This design was run with a modified .lib file in place of the original IHP SG13G2 PDK's. Gate delays, capacitances and power were changed (see the excerpt below), so these are not the results of the original IHP SG13G2. The PDK's .lef, .gds and wire RC files are unchanged.

===== config.mk =====
export PLATFORM = ihp-sg13g2
export DESIGN_NAME = uart_rx_frame
export DESIGN_NICKNAME = d
export VERILOG_FILES = /design/src/rtl/uart_rx_pkg.sv /design/src/rtl/uart_rx_sampler.sv /design/src/rtl/uart_rx_frame.sv
export SDC_FILE = /design/constraint.sdc
export NUM_CORES = 1
export LEC_CHECK = 0
export BUFFER_PORTS_ARGS = -buffer_cell sg13g2_buf_2
export CORE_MARGIN = 30
export CORE_UTILIZATION = 30
export DETAILED_ROUTE_END_ITERATION = 6
export LIB_FILES = /design/modified/sg13g2_stdcell_typ_1p20V_25C.lib
export PLACE_DENSITY_LB_ADDON = 0.15
export SYNTH_ARGS = -nofsm -noshare
export SYNTH_HDL_FRONTEND = slang
export SYNTH_HIERARCHICAL = 1
export SYNTH_SLANG_ARGS = --single-unit
export TNS_END_PERCENT = 1

===== constraint.sdc =====
create_clock -name i_CLK -period 3.1 [get_ports i_CLK]
set_input_delay 0.62 -clock i_CLK [delete_from_list [all_inputs] [get_ports i_CLK]]
set_output_delay 0.62 -clock i_CLK [all_outputs]
set_load 0.02 [all_outputs]

===== src/rtl/uart_rx_pkg.sv =====
// Shared types and constants for the UART receive front end.
package uart_rx_pkg;

   // FSM state encoding
   localparam int STATE_W = 3;
   typedef enum logic [STATE_W-1:0] {
      ST_IDLE      = 3'd0,
      ST_START     = 3'd1,
      ST_DATA      = 3'd2,
      ST_PARITY    = 3'd3,
      ST_STOP      = 3'd4,
      ST_WAIT_HIGH = 3'd5
   } state_t;

   // Supported oversampling ratios
   localparam int PRESCALE_8  = 8;
   localparam int PRESCALE_16 = 16;
   localparam int PRESCALE_32 = 32;

   // Parity type select
   localparam logic PAR_EVEN = 1'b0;
   localparam logic PAR_ODD  = 1'b1;

   // 2-of-3 majority of the mid-bit samples
   function automatic logic maj3(input logic [2:0] s);
      return (s[0] & s[1]) | (s[0] & s[2]) | (s[1] & s[2]);
   endfunction

endpackage


===== src/rtl/uart_rx_sampler.sv =====
// Per-bit oversampling: edge counter, 3-sample mid-bit capture, majority vote
// and the strobes the FSM steps on.
module uart_rx_sampler
   import uart_rx_pkg::*;
#(
   parameter int PRESCALE_WIDTH = 6
)(
   input  logic                      i_clk,
   input  logic                      i_rst,
   input  logic                      i_rx,
   input  logic                      i_cnt_en,
   input  logic [PRESCALE_WIDTH-1:0] i_prescale,
   output logic                      o_vote,
   output logic                      o_bit,
   output logic                      o_sample_done,
   output logic                      o_bit_end
);

   localparam int PW = PRESCALE_WIDTH;

   logic [PW-1:0] edge_cnt_q, edge_cnt_d;
   logic [PW-1:0] half;
   logic [2:0]    samp_q, samp_d;
   logic          bit_q, bit_d;

   assign half          = {1'b0, i_prescale[PW-1:1]};
   assign o_bit_end     = (edge_cnt_q == i_prescale - PW'(1));
   assign o_sample_done = (edge_cnt_q == half + PW'(1));
   assign o_vote        = maj3(samp_q);
   assign o_bit         = bit_q;

   // Next-state: edge counter wraps at P-1, samples taken around mid-bit
   always_comb begin
      edge_cnt_d = '0;
      if (i_cnt_en)
         edge_cnt_d = o_bit_end ? '0 : edge_cnt_q + PW'(1);
      samp_d = samp_q;
      if (edge_cnt_q == half - PW'(2)) samp_d[0] = i_rx;
      if (edge_cnt_q == half - PW'(1)) samp_d[1] = i_rx;
      if (edge_cnt_q == half)          samp_d[2] = i_rx;
      bit_d = o_sample_done ? o_vote : bit_q;
   end

   // Sampler state registers
   always_ff @(posedge i_clk or posedge i_rst) begin
      if (i_rst) begin
         edge_cnt_q <= '0;
         samp_q     <= 3'b111;
         bit_q      <= 1'b1;
      end else begin
         edge_cnt_q <= edge_cnt_d;
         samp_q     <= samp_d;
         bit_q      <= bit_d;
      end
   end

endmodule


===== src/rtl/uart_rx_frame.sv =====
// UART receive front end: line synchroniser, frame FSM, shift register,
// parity/stop checking and registered result strobes.
module uart_rx_frame
   import uart_rx_pkg::*;
#(
   parameter int DATA_WIDTH     = 8,
   parameter int PRESCALE_WIDTH = 6
)(
   input  logic                      i_CLK,
   input  logic                      i_RST,
   input  logic                      i_RX_IN,
   input  logic [PRESCALE_WIDTH-1:0] i_Prescale,
   input  logic                      i_PAR_EN,
   input  logic                      i_PAR_TYP,
   output logic [DATA_WIDTH-1:0]     o_P_DATA,
   output logic                      o_D_VLD,
   output logic                      o_PAR_ERR,
   output logic                      o_STP_ERR
);

   localparam int PW  = PRESCALE_WIDTH;
   localparam int BCW = (DATA_WIDTH > 1) ? $clog2(DATA_WIDTH) : 1;

   logic [1:0]            sync_q, sync_d;
   logic                  rx_s;
   state_t                state_q, state_d;
   logic [PW-1:0]         prescale_q, prescale_d;
   logic                  par_en_q, par_en_d;
   logic                  par_typ_q, par_typ_d;
   logic [BCW-1:0]        bit_cnt_q, bit_cnt_d;
   logic [DATA_WIDTH-1:0] shift_q, shift_d;
   logic                  par_bad_q, par_bad_d;
   logic [DATA_WIDTH-1:0] p_data_q, p_data_d;
   logic                  d_vld_q, d_vld_d;
   logic                  par_err_q, par_err_d;
   logic                  stp_err_q, stp_err_d;

   logic vote, bit_val, sample_done, bit_end;
   logic busy, abort, cnt_en, prescale_legal;

   assign rx_s = sync_q[1];

   // Counter runs from the start-detect cycle through the stop bit; a
   // rejected start glitch clears it so the next detect begins at zero.
   assign busy   = (state_q == ST_START) || (state_q == ST_DATA) ||
                   (state_q == ST_PARITY) || (state_q == ST_STOP);
   assign abort  = (state_q == ST_START) && sample_done && vote;
   assign cnt_en = ((state_q == ST_IDLE) && !rx_s) || (busy && !abort);

   // Unsupported ratios fall back to 16 rather than producing odd timing
   assign prescale_legal = (i_Prescale == PW'(PRESCALE_8))  ||
                           (i_Prescale == PW'(PRESCALE_16)) ||
                           (i_Prescale == PW'(PRESCALE_32));

   uart_rx_sampler #(.PRESCALE_WIDTH(PW)) u_sampler (
      .i_clk         (i_CLK),
      .i_rst         (i_RST),
      .i_rx          (rx_s),
      .i_cnt_en      (cnt_en),
      .i_prescale    (prescale_q),
      .o_vote        (vote),
      .o_bit         (bit_val),
      .o_sample_done (sample_done),
      .o_bit_end     (bit_end)
   );

   // Frame FSM next-state, datapath and result strobes
   always_comb begin
      sync_d     = {sync_q[0], i_RX_IN};
      state_d    = state_q;
      prescale_d = prescale_q;
      par_en_d   = par_en_q;
      par_typ_d  = par_typ_q;
      bit_cnt_d  = bit_cnt_q;
      shift_d    = shift_q;
      par_bad_d  = par_bad_q;
      p_data_d   = p_data_q;
      d_vld_d    = 1'b0;
      par_err_d  = 1'b0;
      stp_err_d  = 1'b0;
      case (state_q)
         ST_IDLE: begin
            if (!rx_s) begin
               state_d    = ST_START;
               prescale_d = prescale_legal ? i_Prescale : PW'(PRESCALE_16);
               par_en_d   = i_PAR_EN;
               par_typ_d  = i_PAR_TYP;
               bit_cnt_d  = '0;
               par_bad_d  = 1'b0;
            end
         end
         ST_START: begin
            if (abort)        state_d = ST_IDLE;
            else if (bit_end) state_d = ST_DATA;
         end
         ST_DATA: begin
            if (bit_end) begin
               shift_d = {bit_val, shift_q[DATA_WIDTH-1:1]};
               if (bit_cnt_q == BCW'(DATA_WIDTH-1)) begin
                  bit_cnt_d = '0;
                  state_d   = par_en_q ? ST_PARITY : ST_STOP;
               end else begin
                  bit_cnt_d = bit_cnt_q + BCW'(1);
               end
            end
         end
         ST_PARITY: begin
            if (bit_end) begin
               par_bad_d = bit_val != ((^shift_q) ^ (par_typ_q == PAR_ODD));
               state_d   = ST_STOP;
            end
         end
         ST_STOP: begin
            if (bit_end) begin
               if (bit_val && !par_bad_q) begin
                  p_data_d = shift_q;
                  d_vld_d  = 1'b1;
               end
               par_err_d = par_bad_q;
               stp_err_d = !bit_val;
               state_d   = bit_val ? ST_IDLE : ST_WAIT_HIGH;
            end
         end
         ST_WAIT_HIGH: begin
            if (rx_s) state_d = ST_IDLE;
         end
         default: state_d = ST_IDLE;
      endcase
   end

   // Frame state and output registers
   always_ff @(posedge i_CLK or posedge i_RST) begin
      if (i_RST) begin
         sync_q     <= 2'b11;
         state_q    <= ST_IDLE;
         prescale_q <= PW'(PRESCALE_8);
         par_en_q   <= 1'b0;
         par_typ_q  <= PAR_EVEN;
         bit_cnt_q  <= '0;
         shift_q    <= '0;
         par_bad_q  <= 1'b0;
         p_data_q   <= '0;
         d_vld_q    <= 1'b0;
         par_err_q  <= 1'b0;
         stp_err_q  <= 1'b0;
      end else begin
         sync_q     <= sync_d;
         state_q    <= state_d;
         prescale_q <= prescale_d;
         par_en_q   <= par_en_d;
         par_typ_q  <= par_typ_d;
         bit_cnt_q  <= bit_cnt_d;
         shift_q    <= shift_d;
         par_bad_q  <= par_bad_d;
         p_data_q   <= p_data_d;
         d_vld_q    <= d_vld_d;
         par_err_q  <= par_err_d;
         stp_err_q  <= stp_err_d;
      end
   end

   assign o_P_DATA  = p_data_q;
   assign o_D_VLD   = d_vld_q;
   assign o_PAR_ERR = par_err_q;
   assign o_STP_ERR = stp_err_q;

endmodule


===== ihp-sg13g2_excerpts/config.mk =====
# Some lines of ihp-sg13g2/config.mk
# The design's config.mk overrides what is set with ?=.
export DONT_USE_CELLS += \
sg13g2_lgcp_1 \
sg13g2_sighold \
sg13g2_slgcp_1 \
sg13g2_dfrbp_2
export MIN_ROUTING_LAYER    ?= Metal2
export MAX_ROUTING_LAYER    ?= Metal5

===== ihp-sg13g2_excerpts/tech.lef =====
# Some lines of ihp-sg13g2/lef/sg13g2_tech.lef
LAYER Metal1
  TYPE ROUTING ;
  DIRECTION HORIZONTAL ;
  PITCH 0.42 ;
  WIDTH 0.16 ;
END Metal1
LAYER Metal2
  TYPE ROUTING ;
  DIRECTION VERTICAL ;
  PITCH 0.48 ;
  WIDTH 0.20 ;
END Metal2
LAYER Metal3
  TYPE ROUTING ;
  DIRECTION HORIZONTAL ;
  PITCH 0.42 ;
  WIDTH 0.20 ;
END Metal3
LAYER Metal4
  TYPE ROUTING ;
  DIRECTION VERTICAL ;
  PITCH 0.48 ;
  WIDTH 0.20 ;
END Metal4
LAYER Metal5
  TYPE ROUTING ;
  DIRECTION HORIZONTAL ;
  PITCH 0.42 ;
  WIDTH 0.20 ;
END Metal5
# Some lines of ihp-sg13g2/lef/sg13g2_stdcell.lef
SITE CoreSite
  CLASS CORE ;
  SIZE 0.48 BY 3.78 ;
END CoreSite

===== ihp-sg13g2_excerpts/setRC.tcl =====
# Some lines of ihp-sg13g2/setRC.tcl
# kohm/um and pF/um, for estimates until the routed wires are extracted.
set_layer_rc -layer Metal2 -resistance 2.53519E-03 -capacitance 1.69121E-04
set_layer_rc -layer Metal3 -resistance 1.54329E-03 -capacitance 1.82832E-04
set_layer_rc -layer Metal4 -resistance 6.31424E-04 -capacitance 1.66454E-04
set_layer_rc -layer Metal5 -resistance 6.84051E-04 -capacitance 8.57431E-05
set_wire_rc -signal -resistance 2.07259E-03 -capacitance 1.73072E-04
set_wire_rc -clock -resistance 2.48603E-03 -capacitance 1.44812E-04

===== ihp-sg13g2_excerpts/modified/cells.lib =====
/* modified .lib (not the original values) */
/* An excerpt, not the whole library; the values are the modified ones that the flow read. Cells:
   for some kinds of gate, the type with the most total area after synthesis of run 1. It also
   covers part of the worst setup path after synthesis of run 1. Delay tables are given for some
   arcs of that path, cut to the rows and columns near its slews and loads. Of an arc's conditions,
   only those that set its delay on the path are kept. Further tables are examples, with their first
   few index points only. Other cells, attributes and tables are omitted. */
/* /design/modified/sg13g2_stdcell_typ_1p20V_25C.lib (modified) */
library (sg13g2_stdcell_typ_1p20V_25C) {
  delay_model : table_lookup;
  capacitive_load_unit (1,pf);
  leakage_power_unit : "1pW";
  time_unit : "1ns";
  voltage_unit : "1V";
  nom_voltage : 1.2;
  power_lut_template (POWER_7x7ds1) {
    variable_1 : input_transition_time;
    variable_2 : total_output_net_capacitance;
  }
  lu_table_template (TIMING_DELAY_7x7ds1) {
    variable_1 : input_net_transition;
    variable_2 : total_output_net_capacitance;
  }
  power_lut_template (passive_POWER_7x1ds1) {
    variable_1 : input_transition_time;
  }
  cell (sg13g2_a21oi_1) {
    area : 9.072;
    cell_leakage_power : 95.0159;
    pin (Y) {
      direction : "output";
      function : "!((A1*A2)+B1)";
      timing () {
        related_pin : "A1";
        timing_sense : negative_unate;
        timing_type : combinational;
        cell_rise (TIMING_DELAY_7x7ds1) {
          index_1 ("0.0186, 0.0966, 0.174");
          index_2 ("0.001, 0.0234, 0.039");
          values ( \
            "0.0440956, 0.167981, 0.252612", \
            "0.0682889, 0.198492, 0.283522", \
            "0.0815324, 0.224145, 0.310256" \
          );
        }
      }
    }
    pin (A1) {
      direction : "input";
      capacitance : 0.00322489;
    }
    pin (A2) {
      direction : "input";
      capacitance : 0.00326295;
    }
    pin (B1) {
      direction : "input";
      capacitance : 0.00307977;
    }
  }
  cell (sg13g2_and3_1) {
    area : 12.7008;
    cell_leakage_power : 175.994;
    pin (X) {
      direction : "output";
      function : "(A*B*C)";
      timing () {
        related_pin : "A";
        timing_sense : positive_unate;
        timing_type : combinational;
        cell_rise (TIMING_DELAY_7x7ds1) {
          index_1 ("0.0186, 0.0966, 0.174");
          index_2 ("0.001, 0.0234");
          values ( \
            "0.0872034, 0.160543", \
            "0.118049, 0.191883", \
            "0.140504, 0.215827" \
          );
        }
      }
    }
    pin (A) {
      direction : "input";
      capacitance : 0.00240893;
    }
    pin (B) {
      direction : "input";
      capacitance : 0.00238869;
    }
    pin (C) {
      direction : "input";
      capacitance : 0.00239636;
    }
  }
  cell (sg13g2_buf_4) {
    area : 14.5152;
    cell_leakage_power : 546.513;
    pin (X) {
      direction : "output";
      function : "A";
    }
    pin (A) {
      direction : "input";
      capacitance : 0.00385024;
    }
  }
  cell (sg13g2_buf_8) {
    area : 23.5872;
    pin (X) {
      direction : "output";
      function : "A";
      timing () {
        related_pin : "A";
        timing_sense : positive_unate;
        timing_type : combinational;
        cell_rise (TIMING_DELAY_7x7ds1) {
          index_1 ("0.0966, 0.174");
          index_2 ("0.001, 0.1872");
          values ( \
            "0.124592, 0.223034", \
            "0.157307, 0.25836" \
          );
        }
      }
    }
    pin (A) {
      direction : "input";
      capacitance : 0.00890841;
    }
  }
  cell (sg13g2_dfrbpq_1) {
    area : 48.9888;
    cell_leakage_power : 439.044;
    pin (Q) {
      direction : "output";
      function : "IQ";
      timing () {
        related_pin : "CLK";
        timing_sense : non_unate;
        timing_type : rising_edge;
        cell_rise (TIMING_DELAY_7x7ds1) {
          index_1 ("0.0186, 0.0966, 0.174");
          index_2 ("0.001, 0.0234");
          values ( \
            "0.193827, 0.274729", \
            "0.240415, 0.32203", \
            "0.272244, 0.35371" \
          );
        }
      }
    }
    pin (CLK) {
      direction : "input";
      capacitance : 0.00324053;
      internal_power () {
        rise_power (passive_POWER_7x1ds1) {
          index_1 ("0.0186, 0.0966");
          values ( \
            "0.0153551, 0.0148181" \
          );
        }
      }
    }
    pin (D) {
      direction : "input";
      capacitance : 0.00166096;
    }
    pin (RESET_B) {
      direction : "input";
      capacitance : 0.00595139;
    }
    ff (IQ,IQN) {
      clear : "RESET_B'";
      clocked_on : "CLK";
      next_state : "D";
    }
  }
  cell (sg13g2_inv_1) {
    area : 5.4432;
    cell_leakage_power : 82.5342;
    pin (Y) {
      direction : "output";
      function : "!(A)";
      timing () {
        related_pin : "A";
        timing_sense : negative_unate;
        timing_type : combinational;
        cell_fall (TIMING_DELAY_7x7ds1) {
          index_1 ("0.0186, 0.0966, 0.174");
          index_2 ("0.001, 0.0234");
          values ( \
            "0.0186908, 0.0678193", \
            "0.0373031, 0.110779", \
            "0.0473824, 0.142781" \
          );
        }
      }
    }
    pin (A) {
      direction : "input";
      capacitance : 0.00220794;
    }
  }
  cell (sg13g2_mux2_1) {
    area : 18.144;
    cell_leakage_power : 312.851;
    pin (X) {
      direction : "output";
      function : "(!S*A0)+(S*A1)";
      timing () {
        related_pin : "S";
        timing_sense : negative_unate;
        timing_type : combinational;
        when : "(A0 * !A1)";
        cell_fall (TIMING_DELAY_7x7ds1) {
          index_1 ("0.0186, 0.0966");
          index_2 ("0.001, 0.0234");
          values ( \
            "0.230088, 0.339775", \
            "0.285507, 0.395075" \
          );
        }
      }
      internal_power () {
        related_pin : "S";
        rise_power (POWER_7x7ds1) {
          index_1 ("0.0186, 0.0966");
          index_2 ("0.001, 0.0234");
          values ( \
            "0.011346, 0.0118217", \
            "0.0112318, 0.0116834" \
          );
        }
      }
    }
    pin (A0) {
      direction : "input";
      capacitance : 0.00219663;
    }
    pin (A1) {
      direction : "input";
      capacitance : 0.00227884;
    }
    pin (S) {
      direction : "input";
      capacitance : 0.00398974;
    }
  }
  cell (sg13g2_nand2_1) {
    area : 7.2576;
    pin (Y) {
      direction : "output";
      function : "!(A*B)";
      timing () {
        related_pin : "B";
        timing_sense : negative_unate;
        timing_type : combinational;
        cell_fall (TIMING_DELAY_7x7ds1) {
          index_1 ("0.0966, 0.174");
          index_2 ("0.001, 0.0234");
          values ( \
            "0.0692455, 0.19147", \
            "0.0858066, 0.227776" \
          );
        }
      }
    }
    pin (A) {
      direction : "input";
      capacitance : 0.00253962;
    }
    pin (B) {
      direction : "input";
      capacitance : 0.00262075;
    }
  }
  cell (sg13g2_nand3_1) {
    area : 9.072;
    cell_leakage_power : 129.905;
    pin (Y) {
      direction : "output";
      function : "!(A*B*C)";
    }
    pin (A) {
      direction : "input";
      capacitance : 0.0025342;
    }
    pin (B) {
      direction : "input";
      capacitance : 0.00264835;
    }
    pin (C) {
      direction : "input";
      capacitance : 0.00262167;
    }
  }
  cell (sg13g2_nor3_1) {
    area : 9.072;
    cell_leakage_power : 93.1824;
    pin (Y) {
      direction : "output";
      function : "!(A+B+C)";
    }
    pin (A) {
      direction : "input";
      capacitance : 0.00258944;
    }
    pin (B) {
      direction : "input";
      capacitance : 0.00259914;
    }
    pin (C) {
      direction : "input";
      capacitance : 0.00249293;
    }
  }
  cell (sg13g2_nor3_2) {
    area : 16.3296;
    pin (Y) {
      direction : "output";
      function : "!(A+B+C)";
      timing () {
        related_pin : "C";
        timing_sense : negative_unate;
        timing_type : combinational;
        cell_rise (TIMING_DELAY_7x7ds1) {
          index_1 ("0.0966, 0.174, 0.3294");
          index_2 ("0.001, 0.0468");
          values ( \
            "0.086214, 0.35072", \
            "0.103901, 0.388676", \
            "0.128201, 0.462282" \
          );
        }
      }
    }
    pin (A) {
      direction : "input";
      capacitance : 0.00495333;
    }
    pin (B) {
      direction : "input";
      capacitance : 0.00494655;
    }
    pin (C) {
      direction : "input";
      capacitance : 0.00479179;
    }
  }
  cell (sg13g2_o21ai_1) {
    area : 9.072;
    cell_leakage_power : 120.308;
    pin (Y) {
      direction : "output";
      function : "!((A1+A2)*B1)";
      timing () {
        related_pin : "A1";
        timing_sense : negative_unate;
        timing_type : combinational;
        cell_rise (TIMING_DELAY_7x7ds1) {
          index_1 ("0.0186, 0.0966, 0.174");
          index_2 ("0.001, 0.0234");
          values ( \
            "0.0668415, 0.223627", \
            "0.0953483, 0.256032", \
            "0.113884, 0.283765" \
          );
        }
      }
    }
    pin (A1) {
      direction : "input";
      capacitance : 0.00256238;
    }
    pin (A2) {
      direction : "input";
      capacitance : 0.00253886;
    }
    pin (B1) {
      direction : "input";
      capacitance : 0.00243932;
    }
  }
  cell (sg13g2_or3_1) {
    area : 12.7008;
    cell_leakage_power : 201.173;
    pin (X) {
      direction : "output";
      function : "(A+B+C)";
      timing () {
        related_pin : "A";
        timing_sense : positive_unate;
        timing_type : combinational;
        cell_rise (TIMING_DELAY_7x7ds1) {
          index_1 ("0.0186, 0.0966");
          index_2 ("0.001, 0.0234, 0.039");
          values ( \
            "0.0677842, 0.138807, 0.184702", \
            "0.110714, 0.182151, 0.228004" \
          );
        }
      }
    }
    pin (A) {
      direction : "input";
      capacitance : 0.0028796;
    }
    pin (B) {
      direction : "input";
      capacitance : 0.00280567;
    }
    pin (C) {
      direction : "input";
      capacitance : 0.00266742;
    }
  }
  cell (sg13g2_tielo) {
    area : 7.2576;
    cell_leakage_power : 57.2695;
    pin (L_LO) {
      direction : "output";
      function : "0";
    }
  }
  cell (sg13g2_xnor2_1) {
    area : 14.5152;
    cell_leakage_power : 350.581;
    pin (Y) {
      direction : "output";
      function : "!(A^B)";
      timing () {
        related_pin : "B";
        timing_sense : positive_unate;
        timing_type : combinational;
        when : "A";
        cell_rise (TIMING_DELAY_7x7ds1) {
          index_1 ("0.174, 0.3294");
          index_2 ("0.001, 0.0234");
          values ( \
            "0.172784, 0.271084", \
            "0.215603, 0.317448" \
          );
        }
      }
      internal_power () {
        related_pin : "B";
        rise_power (POWER_7x7ds1) {
          index_1 ("0.0186, 0.0966, 0.174");
          index_2 ("0.001, 0.0234, 0.039");
          values ( \
            "0.00795466, 0.0079216, 0.00774113", \
            "0.00761747, 0.00777512, 0.00773681", \
            "0.00762305, 0.00778906, 0.00773407" \
          );
        }
      }
    }
    pin (A) {
      direction : "input";
      capacitance : 0.00612775;
    }
    pin (B) {
      direction : "input";
      capacitance : 0.00554626;
    }
  }
}

(results with the modified .lib)
== Word-level counts from Yosys, hierarchy flattened ==
Cells that the tools add are included.
Storage, ports and cells
  output and inout port bits: 11
  bits of input ports: 11
  register bits after elaboration: 46
Cells by class
  bitwise operators: 7
  multiplexer cells: 28
  equality and inequality tests: 22
  reductions and logical operators: 25
  add/subtract/negate cells: 6
Operators by type and width (count)
  3-bit 2-to-1 mux: 13
  6-bit == test: 4
  6-bit 2-to-1 mux: 3
  3-bit case mux with 6 select lines: 1
  3-bit == test (second input constant): 3
  1-bit 2-to-1 mux: 9
  3-bit AND reduction: 3
  2-bit by 1-bit inequality test with 1-bit output (second input constant): 4
  8-bit parity: 1
  7-bit AND reduction: 1
  5-bit by 1-bit adder with 6-bit output (second input constant): 1
  6-bit by 1-bit adder with 6-bit output (second input constant): 1
  3-bit by 2-bit == test with 1-bit output (second input constant): 2
  6-bit by 4-bit == test with 1-bit output (second input constant): 1
  6-bit by 5-bit == test with 1-bit output: 1
  6-bit by 5-bit == test with 1-bit output (second input constant): 1
  6-bit == test (second input constant): 1
  1-bit logical OR: 6
  3-bit case mux with 2 select lines: 1
  5-bit by 1-bit subtractor with 6-bit output (second input constant): 1
  5-bit by 2-bit subtractor with 6-bit output (second input constant): 1
  6-bit by 1-bit subtractor with 6-bit output (second input constant): 1
  1-bit logical AND: 5
  1-bit zero test: 4
  other kinds (13): 19

== Logic depth before layout (Yosys ltp) ==
Gate-level depths: netlist of run 1.
  word-level depth: 8
  gate-level depth with buffers: 12
  depth with buffers taken out: 11

== By module ==
The synthesis of run 1 kept the hierarchy.
By module, submodules not included
  uart_rx_frame: cells each 135, times used 1, area an instance 2846.8 um2
  uart_rx_sampler: cells each 118, times used 1, area an instance 1671.0 um2

== Worst setup path after synthesis of run 1 ==
Ideal clock, no wire load.
  path kind: reg-to-reg
  start point: reg prescale_q[3]
  end point: reg p_data_q[0] (netlist: o_P_DATA[0])
  cell stages (with the launch flop): 11
  slack: 1056 ps
  data required time: 2938 ps
  arrival time: 1883 ps
  path through: dfrbpq_1 > inv_1 > buf_4 > nor4_1 > xnor2_1 > nand2_1 > nor4_2 > nand2_2 > nor3_2 > buf_8 > mux2_1
On the way
  longest elaborated chain between the ends: 3
Ends and longest elaborated chain
  start: declaration: line uart_rx_frame.sv:27  | logic [PW-1:0] prescale_q, prescale_d;
  start signal: assignment: line uart_rx_frame.sv:136  | prescale_q <= PW'(PRESCALE_8);
  start signal: assignment: line uart_rx_frame.sv:149  | prescale_q <= prescale_d;
  6-bit by 1-bit subtractor with 6-bit output: line uart_rx_sampler.sv:27  | assign o_bit_end = (edge_cnt_q == i_prescale - PW'(1));
  6-bit == test: line uart_rx_sampler.sv:27
  net bit_end: line uart_rx_frame.sv:38  | logic vote, bit_val, sample_done, bit_end;
  3-bit AND reduction (no line)
  end signal: assignment: line uart_rx_frame.sv:155  | p_data_q <= p_data_d;
  end: declaration: line uart_rx_frame.sv:33  | logic [DATA_WIDTH-1:0] p_data_q, p_data_d;
The timed path passes the listed nets, and every way through them passes these cells.
A chain may end at the register's enable or synchronous reset.

== Worst setup path after layout of run 1 ==
  start point: reg prescale_q[3]
  end point: reg state_q[0]
RTL lines
  6-bit by 1-bit subtractor with 6-bit output (*): line uart_rx_sampler.sv:27
  6-bit == test (*): line uart_rx_sampler.sv:27
  net bit_end: line uart_rx_frame.sv:38
  3-bit by 2-bit inequality test with 1-bit output (no line) / 2-bit by 1-bit inequality test with 1-bit output (equally long branches)
  7-bit AND reduction (no line) (*)
  end signal: assignment: line uart_rx_frame.sv:148  | state_q <= state_d;
  end: declaration: line uart_rx_frame.sv:26  | state_t state_q, state_d;
The timed path passes the listed nets; every way through them passes the cells marked *.

== The excerpt's cells in the synthesized netlist of run 1 ==
Cells by type
  dfrbpq_1: count 43, area of all instances 2106.5 um2
  mux2_1: count 26, area of all instances 471.7 um2
  xnor2_1: count 21, area of all instances 304.8 um2
  nor3_1: count 14, area of all instances 127.0 um2
  o21ai_1: count 13, area of all instances 117.9 um2
  inv_1: count 19, area of all instances 103.4 um2
  nand3_1: count 9, area of all instances 81.6 um2
  or3_1: count 6, area of all instances 76.2 um2
  nand2_1: count 9, area of all instances 65.3 um2
  a21oi_1: count 7, area of all instances 63.5 um2
  buf_4: count 4, area of all instances 58.1 um2
  and3_1: count 4, area of all instances 50.8 um2
  buf_8: count 2, area of all instances 47.2 um2
  nor3_2: count 1, area of all instances 16.3 um2
  tielo: count 1, area of all instances 7.3 um2
  types not in the excerpt (20): count 74, area of all instances 820.0 um2
  all cells: count 253, area of all instances 4517.7 um2

== Slew, load and delay along the worst setup path after synthesis of run 1 ==
Ideal clock, no wire load.
Launch
  path kind: reg-to-reg
  launch clock arrival: 0.0000 ns
Arcs
  dfrbpq_1: timing arc CLK -> Q, transitions rise -> rise, input slew 0.0000 ns, fanout 1, load 0.0022 pF, cell delay 0.1872 ns, output arrival 0.1872 ns
  inv_1: timing arc A -> Y, transitions rise -> fall, input slew 0.0272 ns, fanout 3, load 0.0084 pF, cell delay 0.0380 ns, output arrival 0.2252 ns
  buf_4: timing arc A -> X, transitions fall -> fall, input slew 0.0315 ns, fanout 10, load 0.0326 pF, cell delay 0.1205 ns, output arrival 0.3457 ns
  nor4_1: timing arc A -> Y, transitions fall -> rise, input slew 0.0528 ns, fanout 1, load 0.0056 pF, cell delay 0.2250 ns, output arrival 0.5707 ns
  xnor2_1: timing arc B -> Y, transitions rise -> rise, input slew 0.1926 ns, fanout 1, load 0.0027 pF, cell delay 0.1855 ns, output arrival 0.7562 ns
  nand2_1: timing arc B -> Y, transitions rise -> fall, input slew 0.1165 ns, fanout 1, load 0.0048 pF, cell delay 0.0954 ns, output arrival 0.8516 ns
  nor4_2: timing arc C -> Y, transitions fall -> rise, input slew 0.0618 ns, fanout 12, load 0.0321 pF, cell delay 0.3622 ns, output arrival 1.2138 ns
  nand2_2: timing arc A -> Y, transitions rise -> fall, input slew 0.4038 ns, fanout 2, load 0.0071 pF, cell delay 0.1259 ns, output arrival 1.3397 ns
  nor3_2: timing arc C -> Y, transitions fall -> rise, input slew 0.1013 ns, fanout 1, load 0.0091 pF, cell delay 0.1340 ns, output arrival 1.4737 ns
  buf_8: timing arc A -> X, transitions rise -> rise, input slew 0.1289 ns, fanout 9, load 0.0339 pF, cell delay 0.1558 ns, output arrival 1.6295 ns
  mux2_1: timing arc S -> X, transitions rise -> fall, input slew 0.0467 ns, fanout 1, load 0.0017 pF, cell delay 0.2533 ns, output arrival 1.8828 ns
At the end point
  arrival time: 1.8828 ns
  data required time: 2.9384 ns
  slack: 1.0556 ns

(results with the modified .lib)
==> metrics, run 1 <==
max incr delay on CP ~0.31 ns; CP bufs+invs 3; status finished clean; Clock transition at path regs 0.07 ns; Worst setup EP type flop; fin. max-slew vios 0; post-route cell area 4980 um^2; initial antenna violation count 0; max cap viols 0; reg2reg path depth 11; total CTS buffers 9; share of cells above drive strength 1 0.147; share of the synthesized area in the top cell type 0.466; Gate Count Post-Synth 253; GRT Util Overall 0.0320; Initial DRT Pass Iterations 4; hold depth 0; Die Y roughly 180 um; vias around 1.8k; Setup crit start kind flop; power density cells between 400 and 500 nW/um^2; total congestion overflow 0; max-fanout violation count 0; Seq cells post-synth 43; Setup Skew ~0.0079 ns; crit path max fanout 8; setup TNS 0 ns; simple-gate share of the synthesized area 0.204; Initial DRC Count 67; placed cell area 4780 um^2; Final Core Density 0.337; Leakage roughly 640 nW; I/O Pins 22; Vias/cell between 5 and 6; Final Hold Vio Count 0; NumNets Final 315; Yosys warnings 4; placed insts approximately 300; post_cts resized 0; share of the yosys chip area belonging to registers 0.466; Rows 32; Root Buffer buf_4; HPWL Detailed between 5000 and 6000 um; CP max stage cell nor4_2; CP Cell Sequence inv_1 > buf_1 > xor2_1 > xnor2_1 > nand2_1 > nor4_2 > buf_1 > nand3b_1 > a21oi_1 > or3_1 > mux2_1; XOR/XNOR share of the synthesized area 0.0932; post-DR wirelength/cell roughly 25 um; die area about 33000 um^2; global-route wire length before repair around 12000 um; Synth-to-Final Area Change 10.3%; cell mode on critical path buf_1; dpl ws ~0.66 ns; WL final approximately 7600 um; GP Congestion 0.489; path category of the worst min-delay check flop to flop; minimum clock period between 2 and 2.5 ns; post-synthesis compound-gate area fraction 0.0687; Crit path max-delay family simple AND/OR/NAND/NOR gates; maximum vdd ir drop approximately 3600 uV; hold_buf cts 0; Final setup viols 0; Slew HR 0.794; WS Path Type flop to flop; most frequent cells in the layout dfrbpq_1, mux2_1, xnor2_1, buf_2, inv_1; setup slack after layout approximately 0.66 ns; Synth cell types 35; main combinational cell family by area after synthesis simple AND/OR/NAND/NOR gates; Fmax achieved roughly 0.4 GHz; Antenna Cells 0; Avg Cell Area, Syn around 18 um^2; CTS tree done; crit share post-route 0.786; vias in the first global route about 1.9k; Port Buf Inserts 21; proportion of synthesized area in mux cells 0.104; synth top area cells dfrbpq_1, mux2_1, xnor2_1; worst slew pin tran 0.516 ns; clock sinks 43; CTS Buffer Depth 2; CP required 3.27 ns; RSZ-0062 raised after global routing false; post-synth top area cell dfrbpq_1; number of cells on the critical path 11; die width ~180 um; H-tree levels 3; final cell count without fillers between 300 and 400; initial core utilization 0.305; most common cell after layout, fill and taps aside dfrbpq_1; antenna viol nets, final 0; largest net degree at the start of global routing 11; # DRC 0; clock insertion delay at the later pin of the skew report 0.32 ns; Setup Fix Bufs, Post-CTS 0; Synth Cell Area 4520 um^2; Main synth FF type dfrbpq_1; TAP cells 0; core area roughly 15000 um^2; Worst Path Arrival 2.60 ns
-- per-layer routing --
layer	track usage	routed length, um	vias to the layer above
Metal5	0	0	-
Metal2	0.0751	3970	783
Metal1	-	-	994
Metal4	0	37	0
Metal3	0.0550	3600	12
-- power breakdown --
part | total [mW] | switching, mW | internal [mW]
logic | 0.487 | 0.236 | 0.251
registers | 1.26 | 0.0554 | 1.21
clock network | 0.307 | 0.141 | 0.166
-- cells by family (layout without fill, tap and decap cells) --
logic type	after synthesis	in the layout
buffers and inverters	33	72
XOR/XNOR	29	29
AND/OR/NAND/NOR	91	91
AO/OA/AOI/OAI	30	30
multiplexers	26	26
flip-flops	43	43
other	1	16
-- synthesized netlist by cell type, types with 4 or more instances --
cell,count
nand2b_1,6
nand3b_1,5
and3_1,4
xor2_1,8
or3_1,6
o21ai_1,13
xnor2_1,21
nor2_1,8
nor2b_1,12
mux2_1,26
buf_2,6
a221oi_1,4
nor3_1,14
dfrbpq_1,43
nand2_1,9
a21oi_1,7
nand3_1,9
buf_4,4
inv_1,19
-- final timing paths --
check                      slack, ns           from                   to
max                             0.66  prescale_q[3]           state_q[0]
min                             0.26      sync_q[0]            sync_q[1]
max reg2reg                     0.66  prescale_q[3]           state_q[0]
min reg2reg                     0.26      sync_q[0]            sync_q[1]
max in group asynchronous       1.61          i_RST           shift_q[0]
min in group asynchronous       0.68          i_RST  u_sampler/samp_q[2]
-- flip-flops by register name (all words and copies together) (netlist names), 2 cells and up --
name                  count
u_sampler/samp_q          3
o_P_DATA                  8
bit_cnt_q                 3
prescale_q                3
shift_q                   8
state_q                   3
u_sampler/edge_cnt_q      6
sync_q                    2
-- cell type report --
class,instances,area (um^2)
Multi-Input combinational cell,176,2130
Inverter,20,111
Fill cell,973,9820
Clock buffer,14,203
Sequential cell,43,2110
Tie cell,16,116
Timing Repair Buffer,38,321
-- worst reg2reg max path: cells and delay by family, from the launching register on --
family	cells	stage delay, ns
AO/OA/AOI/OAI	1	0.07
XOR/XNOR	2	0.41
buffers and inverters	3	0.61
flip-flops	1	0.22
multiplexers	1	0.24
AND/OR/NAND/NOR	4	0.74
-- metrics by stage --
stage	hold slack (ns)	total power, mW
2_1_floorplan	0.230	1.69
3_3_place_gp	0.246	1.77
3_5_place_dp	0.240	1.77
4_1_cts	0.265	2.07
5_1_grt	0.272	2.16
6_report	0.259	2.06
(Power assumes the default switching activity.)
==> inputs of run 2 (changes only) <==
--- a/config.mk
+++ b/config.mk
@@ -5,6 +5,7 @@
 export SDC_FILE = /design/constraint.sdc
 export NUM_CORES = 1
 export LEC_CHECK = 0
+export ABC_AREA = 1
 export BUFFER_PORTS_ARGS = -buffer_cell sg13g2_buf_2
 export CORE_MARGIN = 30
 export CORE_UTILIZATION = 30
==> constraint.sdc (replaced) <==
create_clock -name i_CLK -period 2.3 [get_ports i_CLK]
set_input_delay 0.46 -clock i_CLK [delete_from_list [all_inputs] [get_ports i_CLK]]
set_output_delay 0.46 -clock i_CLK [all_outputs]
set_load 0.02 [all_outputs]
(results with the modified .lib)
==> run 2 against run 1 <==
  * Power rose by 55%
  * Maximum frequency is 26% higher
  * Global-route usage is 0.28 points higher
  * Clock power is 39% higher
  * First-iteration DRC count did not move
  * Critical path depth grew 2
  * Flip-flop and latch count is the same
  * Synthesized cell count is 48% higher
  * Worst setup slack got worse by 0.29 ns
  * Register-to-register slack got worse by 0.29 ns
  * Cell count grew 39%
  * Area after synthesis is 6.0% higher
==> metrics, run 2 <==
WL final roughly 8600 um; Worst Setup SP prescale_q[3]; crit share post-route 0.838; minimum clock period between 1.5 and 2 ns; CP required 2.47 ns; total CTS buffers 9; Clock transition at path regs 0.06 ns; die width 186 um; Setup crit start kind flop; Main synth FF type dfrbpq_1; core area ~16000 um^2; die area about 35000 um^2; post_cts resized 0; RSZ-0062 raised after global routing false; Final Hold Vio Count 0; Crit Reg-Reg Endpoint o_P_DATA[2]; Worst setup EP type flop; reg2reg setup slack approximately 0.37 ns; Gate Count Post-Synth around 380; Port Buf Inserts 21; maximum vdd ir drop ~20000 uV; total power around 3.2 mW; Synth cell types 24; synth top area cells dfrbpq_1, nand2_1, inv_1; TAP cells 0; max cap viols 0; antenna viol nets, final 0; clock sinks 43; H-tree levels 3; power density cells 602 nW/um^2; Vias/cell roughly 5.5; vias in the first global route 2327; Setup Skew around 0.012 ns; hold_buf cts 0; global-route wire length before repair ~14000 um; CTS Buffer Depth 2; I/O Pins 22; Final setup viols 0; share of cells above drive strength 1 0.140; clock insertion delay at the later pin of the skew report 0.33 ns; Root Buffer buf_4; GP Congestion 0.496; path category of the worst min-delay check flop to flop; r2r startpoint prescale_q[3]; Fmax achieved a little over 0.5 GHz; Initial DRC Count 67; Setup Fix Bufs, Post-CTS 0; # DRC 0; Synth-to-Final Area Change 10.3%; max-fanout violation count 0; Synth Cell Area around 4800 um^2; Initial DRT Pass Iterations 4; largest net degree at the start of global routing 11; Leakage ~660 nW; most common cell after layout, fill and taps aside nand2_1; fillcell total 1089; Yosys warnings 4; status finished clean; WS Path Type flop to flop; post-DR wirelength/cell 20.0 um; HPWL Detailed 6810 um; share of the synthesized area in the top cell type 0.440; Rows 33; total congestion overflow 0; Die Y around 190 um; NumNets Final 436; initial antenna violation count 0; most frequent cells in the layout nand2_1, inv_1, nor2_1, dfrbpq_1, o21ai_1; post-synth top area cell dfrbpq_1; setup TNS 0 ns; Antenna Cells 0; Avg Cell Area, Syn 12.8 um^2; CTS tree done; share of the yosys chip area belonging to registers 0.440; fin. max-slew vios 0; top cells by count, synth nand2_1, inv_1, dfrbpq_1, nor2_1, o21ai_1; Seq cells post-synth 43; GRT Util Overall 0.0348; Final Core Density 0.337; crit path max fanout 7; worst slew pin tran 0.333 ns; Worst Path Arrival between 2 and 2.5 ns; Slew HR 0.867; reg2reg path depth 13; top-count cell post-synth nand2_1; initial core utilization 0.305; vias ~2.4k; worst setup path end o_P_DATA[2]
run 2: changes by cell type in the layout (fill, tap and decap cells not counted), sizes merged, moves of 16 or more:
cell   previous run  this run
a21oi             7        29
o21ai            13        29
mux2             26         2
nand2            10       111
nor2              8        48
inv              20        63
run 2: critical path, cell delays in order, from the launching register on:
cell and delay (ns):
dfrbpq_1 0.23, inv_1 0.07, nor2_2 0.11, nand2_2 0.10, nor2_1 0.09, nand2_1 0.07
nand2_1 0.04, nand3_1 0.10, nor2_1 0.26, nand2_2 0.15, nor3_2 0.16, buf_1 0.25
nor2_1 0.08, a21oi_1 0.06
run 2: how the worst min path moves through the flow:
stage / startpoint / to / slack, ns / depth (start not counted)
2_1_floorplan: sync_q[0] / sync_q[1] / 0.23 / 0
6_report: sync_q[0] / sync_q[1] / 0.25 / 0
5_1_grt: i_RX_IN / sync_q[0] / 0.22 / 2
3_5_place_dp: sync_q[0] / sync_q[1] / 0.23 / 0
3_3_place_gp: sync_q[0] / sync_q[1] / 0.23 / 0
4_1_cts: i_RX_IN / sync_q[0] / 0.24 / 2
run 2: stage by stage:
stage,std cells,setup slack [ns],hold slack [ns],area (um^2)
after CTS,428,0.339,0.240,5290
after global routing,428,0.0933,0.218,5290
after global placement,414,0.400,0.233,5080
final,428,0.372,0.254,5290
after floorplan,387,0.604,0.230,4880
after detailed placement,414,0.365,0.231,5080
run 2: layout make-up:
class | count | area (um^2) | area share
Inverter | 63 | 347 | 0.0656
Clock buffer | 14 | 203 | 0.0384
Timing Repair Buffer | 30 | 267 | 0.0505
Multi-Input combinational cell | 265 | 2270 | 0.429
Tie cell | 13 | 94.3 | 0.0179
Sequential cell | 43 | 2110 | 0.399
run 2: power breakdown:
group	internal [mW]	switching [mW]
clock network	0.223	0.202
registers	1.81	0.0976
logic	0.356	0.492
run 2: per-layer routing:
layer | part of all wire | track usage | routed length (um) | up-vias
Metal5 | 0 | 0 | 0 | -
Metal4 | 0.016 | 0 | 134 | 0
Metal3 | 0.46 | 0.0588 | 3950 | 33
Metal2 | 0.52 | 0.0831 | 4470 | 1022
Metal1 | - | - | - | 1296
run 2: kinds of logic (layout without fill, tap and decap cells):
kind of cell,count (synthesis),in the layout,synth area share
and+or+nand+nor,197,197,0.330
buffers and inverters,66,107,0.0852
AOI/OAI and AO/OA,60,60,0.118
DFF,43,43,0.440
xor gates and xnor gates,6,6,0.0182
muxes,2,2,0.00758
other,1,13,0.00152
==> inputs of run 3 (changes only) <==
==> constraint.sdc (replaced) <==
create_clock -name i_CLK -period 1.8 [get_ports i_CLK]
set_input_delay 0.36 -clock i_CLK [delete_from_list [all_inputs] [get_ports i_CLK]]
set_output_delay 0.36 -clock i_CLK [all_outputs]
set_load 0.02 [all_outputs]
(results with the modified .lib)
==> run 3 against run 2 <==
  * Die area is the same
  * Non-clock buffer count grew 15
  * Worst setup slack lost 0.28 ns
  * Sequential power grew 27%
  * Via count shrank 0.68%
  * Worst hold slack lost 0.099 ns
  * Routed wire length shrank 2.8%
  * Cell count grew 3.5%
  * Clock power grew 26%
  * Critical path type unchanged
==> metrics, run 3 (synthesis gave the netlist of run 2 again) <==
worst slew pin tran ~0.34 ns; max incr delay on CP between 0.2 and 0.3 ns; Final Hold Vio Count 0; CP bufs+invs 2; Metal4 wire length ~110 um; Int Power between 3 and 4 mW; Final Core Density 0.348; DRT Metal2 WL approximately 4300 um; # DRC 0; setup TNS 0 ns; share of cells above drive strength 1 0.165; Setup Skew 0.00861 ns; Vias/cell about 5.3; most common cell after layout, fill and taps aside nand2_1; Initial DRC Count 43; GP Congestion 0.499; CTS tree done; crit path max fanout 8; CTS Buffer Depth 2; I/O Pins 22; Synth-to-Final Area Change 14.1%; CP Cell Sequence inv_4 > nor2_2 > nand2_2 > nor2_2 > nand2_1 > nand2_1 > nand3_1 > nor2_2 > nand2_2 > nor3_2 > buf_8 > nor2_1 > a21oi_1; HPWL Detailed 6630 um; total CTS buffers 9; Rows 33; die width ~190 um; initial antenna violation count 0; Root Buffer buf_4; most frequent cells in the layout nand2_1, inv_1, dfrbpq_1; Initial DRT Pass Iterations 4; Metal3 wire len 3890 um; power density cells ~750 nW/um^2; clock insertion delay at the later pin of the skew report roughly 0.33 ns; cell mode on critical path nor2_2; fillcell total 1057; Seq pwr share 0.589; NumNets Final 451; Comb power frac 0.280; crit share post-route 0.949; maximum vdd ir drop between 10000 and 15000 uV; Fmax achieved about 0.59 GHz; switching pwr 1.02 mW; max cap viols 0; path category of the worst min-delay check input pin to flop; TAP cells 0; WL final ~8300 um; Clock power frac 0.130; CP max stage cell dfrbpq_1; Leakage 662 nW; Setup crit start kind flop; core area about 16000 um^2; minimum clock period ~1.7 ns; WS Path Type flop to flop; Antenna Cells 0; die area approximately 35000 um^2; vias 2335; Port Buf Inserts 21; Slew HR 0.866; clock sinks 43; total congestion overflow 0; Worst setup EP type flop; GRT Util Overall 0.0339; RSZ-0062 raised after global routing true; Final setup viols 0; switching share of total power 0.247; post-DR wirelength/cell roughly 19 um; Crit path max-delay family simple AND/OR/NAND/NOR gates; vias in the first global route 2382; Clock transition at path regs 0.06 ns; antenna viol nets, final 0; fin. max-slew vios 0; global-route wire length before repair approximately 13000 um; largest net degree at the start of global routing 11; max-fanout violation count 0; status finished clean; Die Y 186 um; CP required just under 2 ns; Worst Path Arrival between 1.5 and 2 ns; total power between 4 and 5 mW; initial core utilization 0.305; H-tree levels 3
-- run 3: cell count changes in the layout (fill, tap and decap cells not counted), moves of 2 or more --
| cell | delta |
|---|---|
| buf_1 | +15 |
| nand2_1 | -4 |
| buf_8 | +2 |
| dfrbpq_1 | -2 |
| nand2_2 | +4 |
| nor2_2 | +5 |
| dfrbpq_2 | +2 |
| nor2_1 | -5 |
-- run 3: path summary, 6_finish.rpt --
path / start / endpoint / slack [ns] / depth (start not counted)
min: i_RX_IN / sync_q[0] / 0.15 / 2
min in group asynchronous: i_RST / u_sampler/samp_q[0] / 0.46 / 2
max reg2reg: prescale_q[3] / o_P_DATA[1] / 0.09 / 13
max: prescale_q[3] / o_P_DATA[1] / 0.09 / 13
max in group asynchronous: i_RST / sync_q[0] / 0.89 / 3
min reg2reg: sync_q[0] / sync_q[1] / 0.26 / 0
-- run 3: cell type report --
| class | count | area, um^2 | area share |
|---|---|---|---|
| Clock buffer | 14 | 203 | 0.0372 |
| Inverter | 63 | 352 | 0.0644 |
| Timing Repair Buffer | 45 | 399 | 0.0730 |
| Tie cell | 13 | 94.3 | 0.0173 |
| Multi-Input combinational cell | 265 | 2310 | 0.422 |
| Sequential cell | 43 | 2110 | 0.386 |
-- run 3: what timing repair did --
action | in CTS | in global routing
gates resized for setup | 1 | 17
setup endpoints to repair | 6 | 26
pin swaps | 0 | 9
endpoints found under the hold margin | 0 | 0
setup buffers | 0 | 5
hold buffers | 0 | 0
-- run 3: metal layers --
| metal | share of wire | track usage | vias up |
|---|---|---|---|
| Metal1 | - | - | 1326 |
| Metal2 | 0.52 | 0.0791 | 986 |
| Metal3 | 0.47 | 0.0586 | 23 |
| Metal4 | 0.013 | 0 | 0 |
| Metal5 | 0 | 0 | - |
-- run 3: power groups by stage --
stage	clock, mW	combinational (mW)	sequential (mW)
3_5_place_dp	0	1.12	2.47
2_1_floorplan	0	0.796	2.49
6_report	0.538	1.16	2.43
4_1_cts	0.557	1.12	2.43
5_1_grt	0.595	1.33	2.45
3_3_place_gp	0	1.12	2.47
-- run 3: per-stage QoR --
step	instance area [um^2]	worst slack [ns]	hold slack (ns)	cells
final	5460	0.0912	0.154	443
after global routing	5460	-0.0426	0.111	443
after CTS	5350	0.0439	0.135	438
after detailed placement	5150	0.0103	0.235	424
after global placement	5150	0.0620	0.235	424
after floorplan	4880	0.104	0.230	387
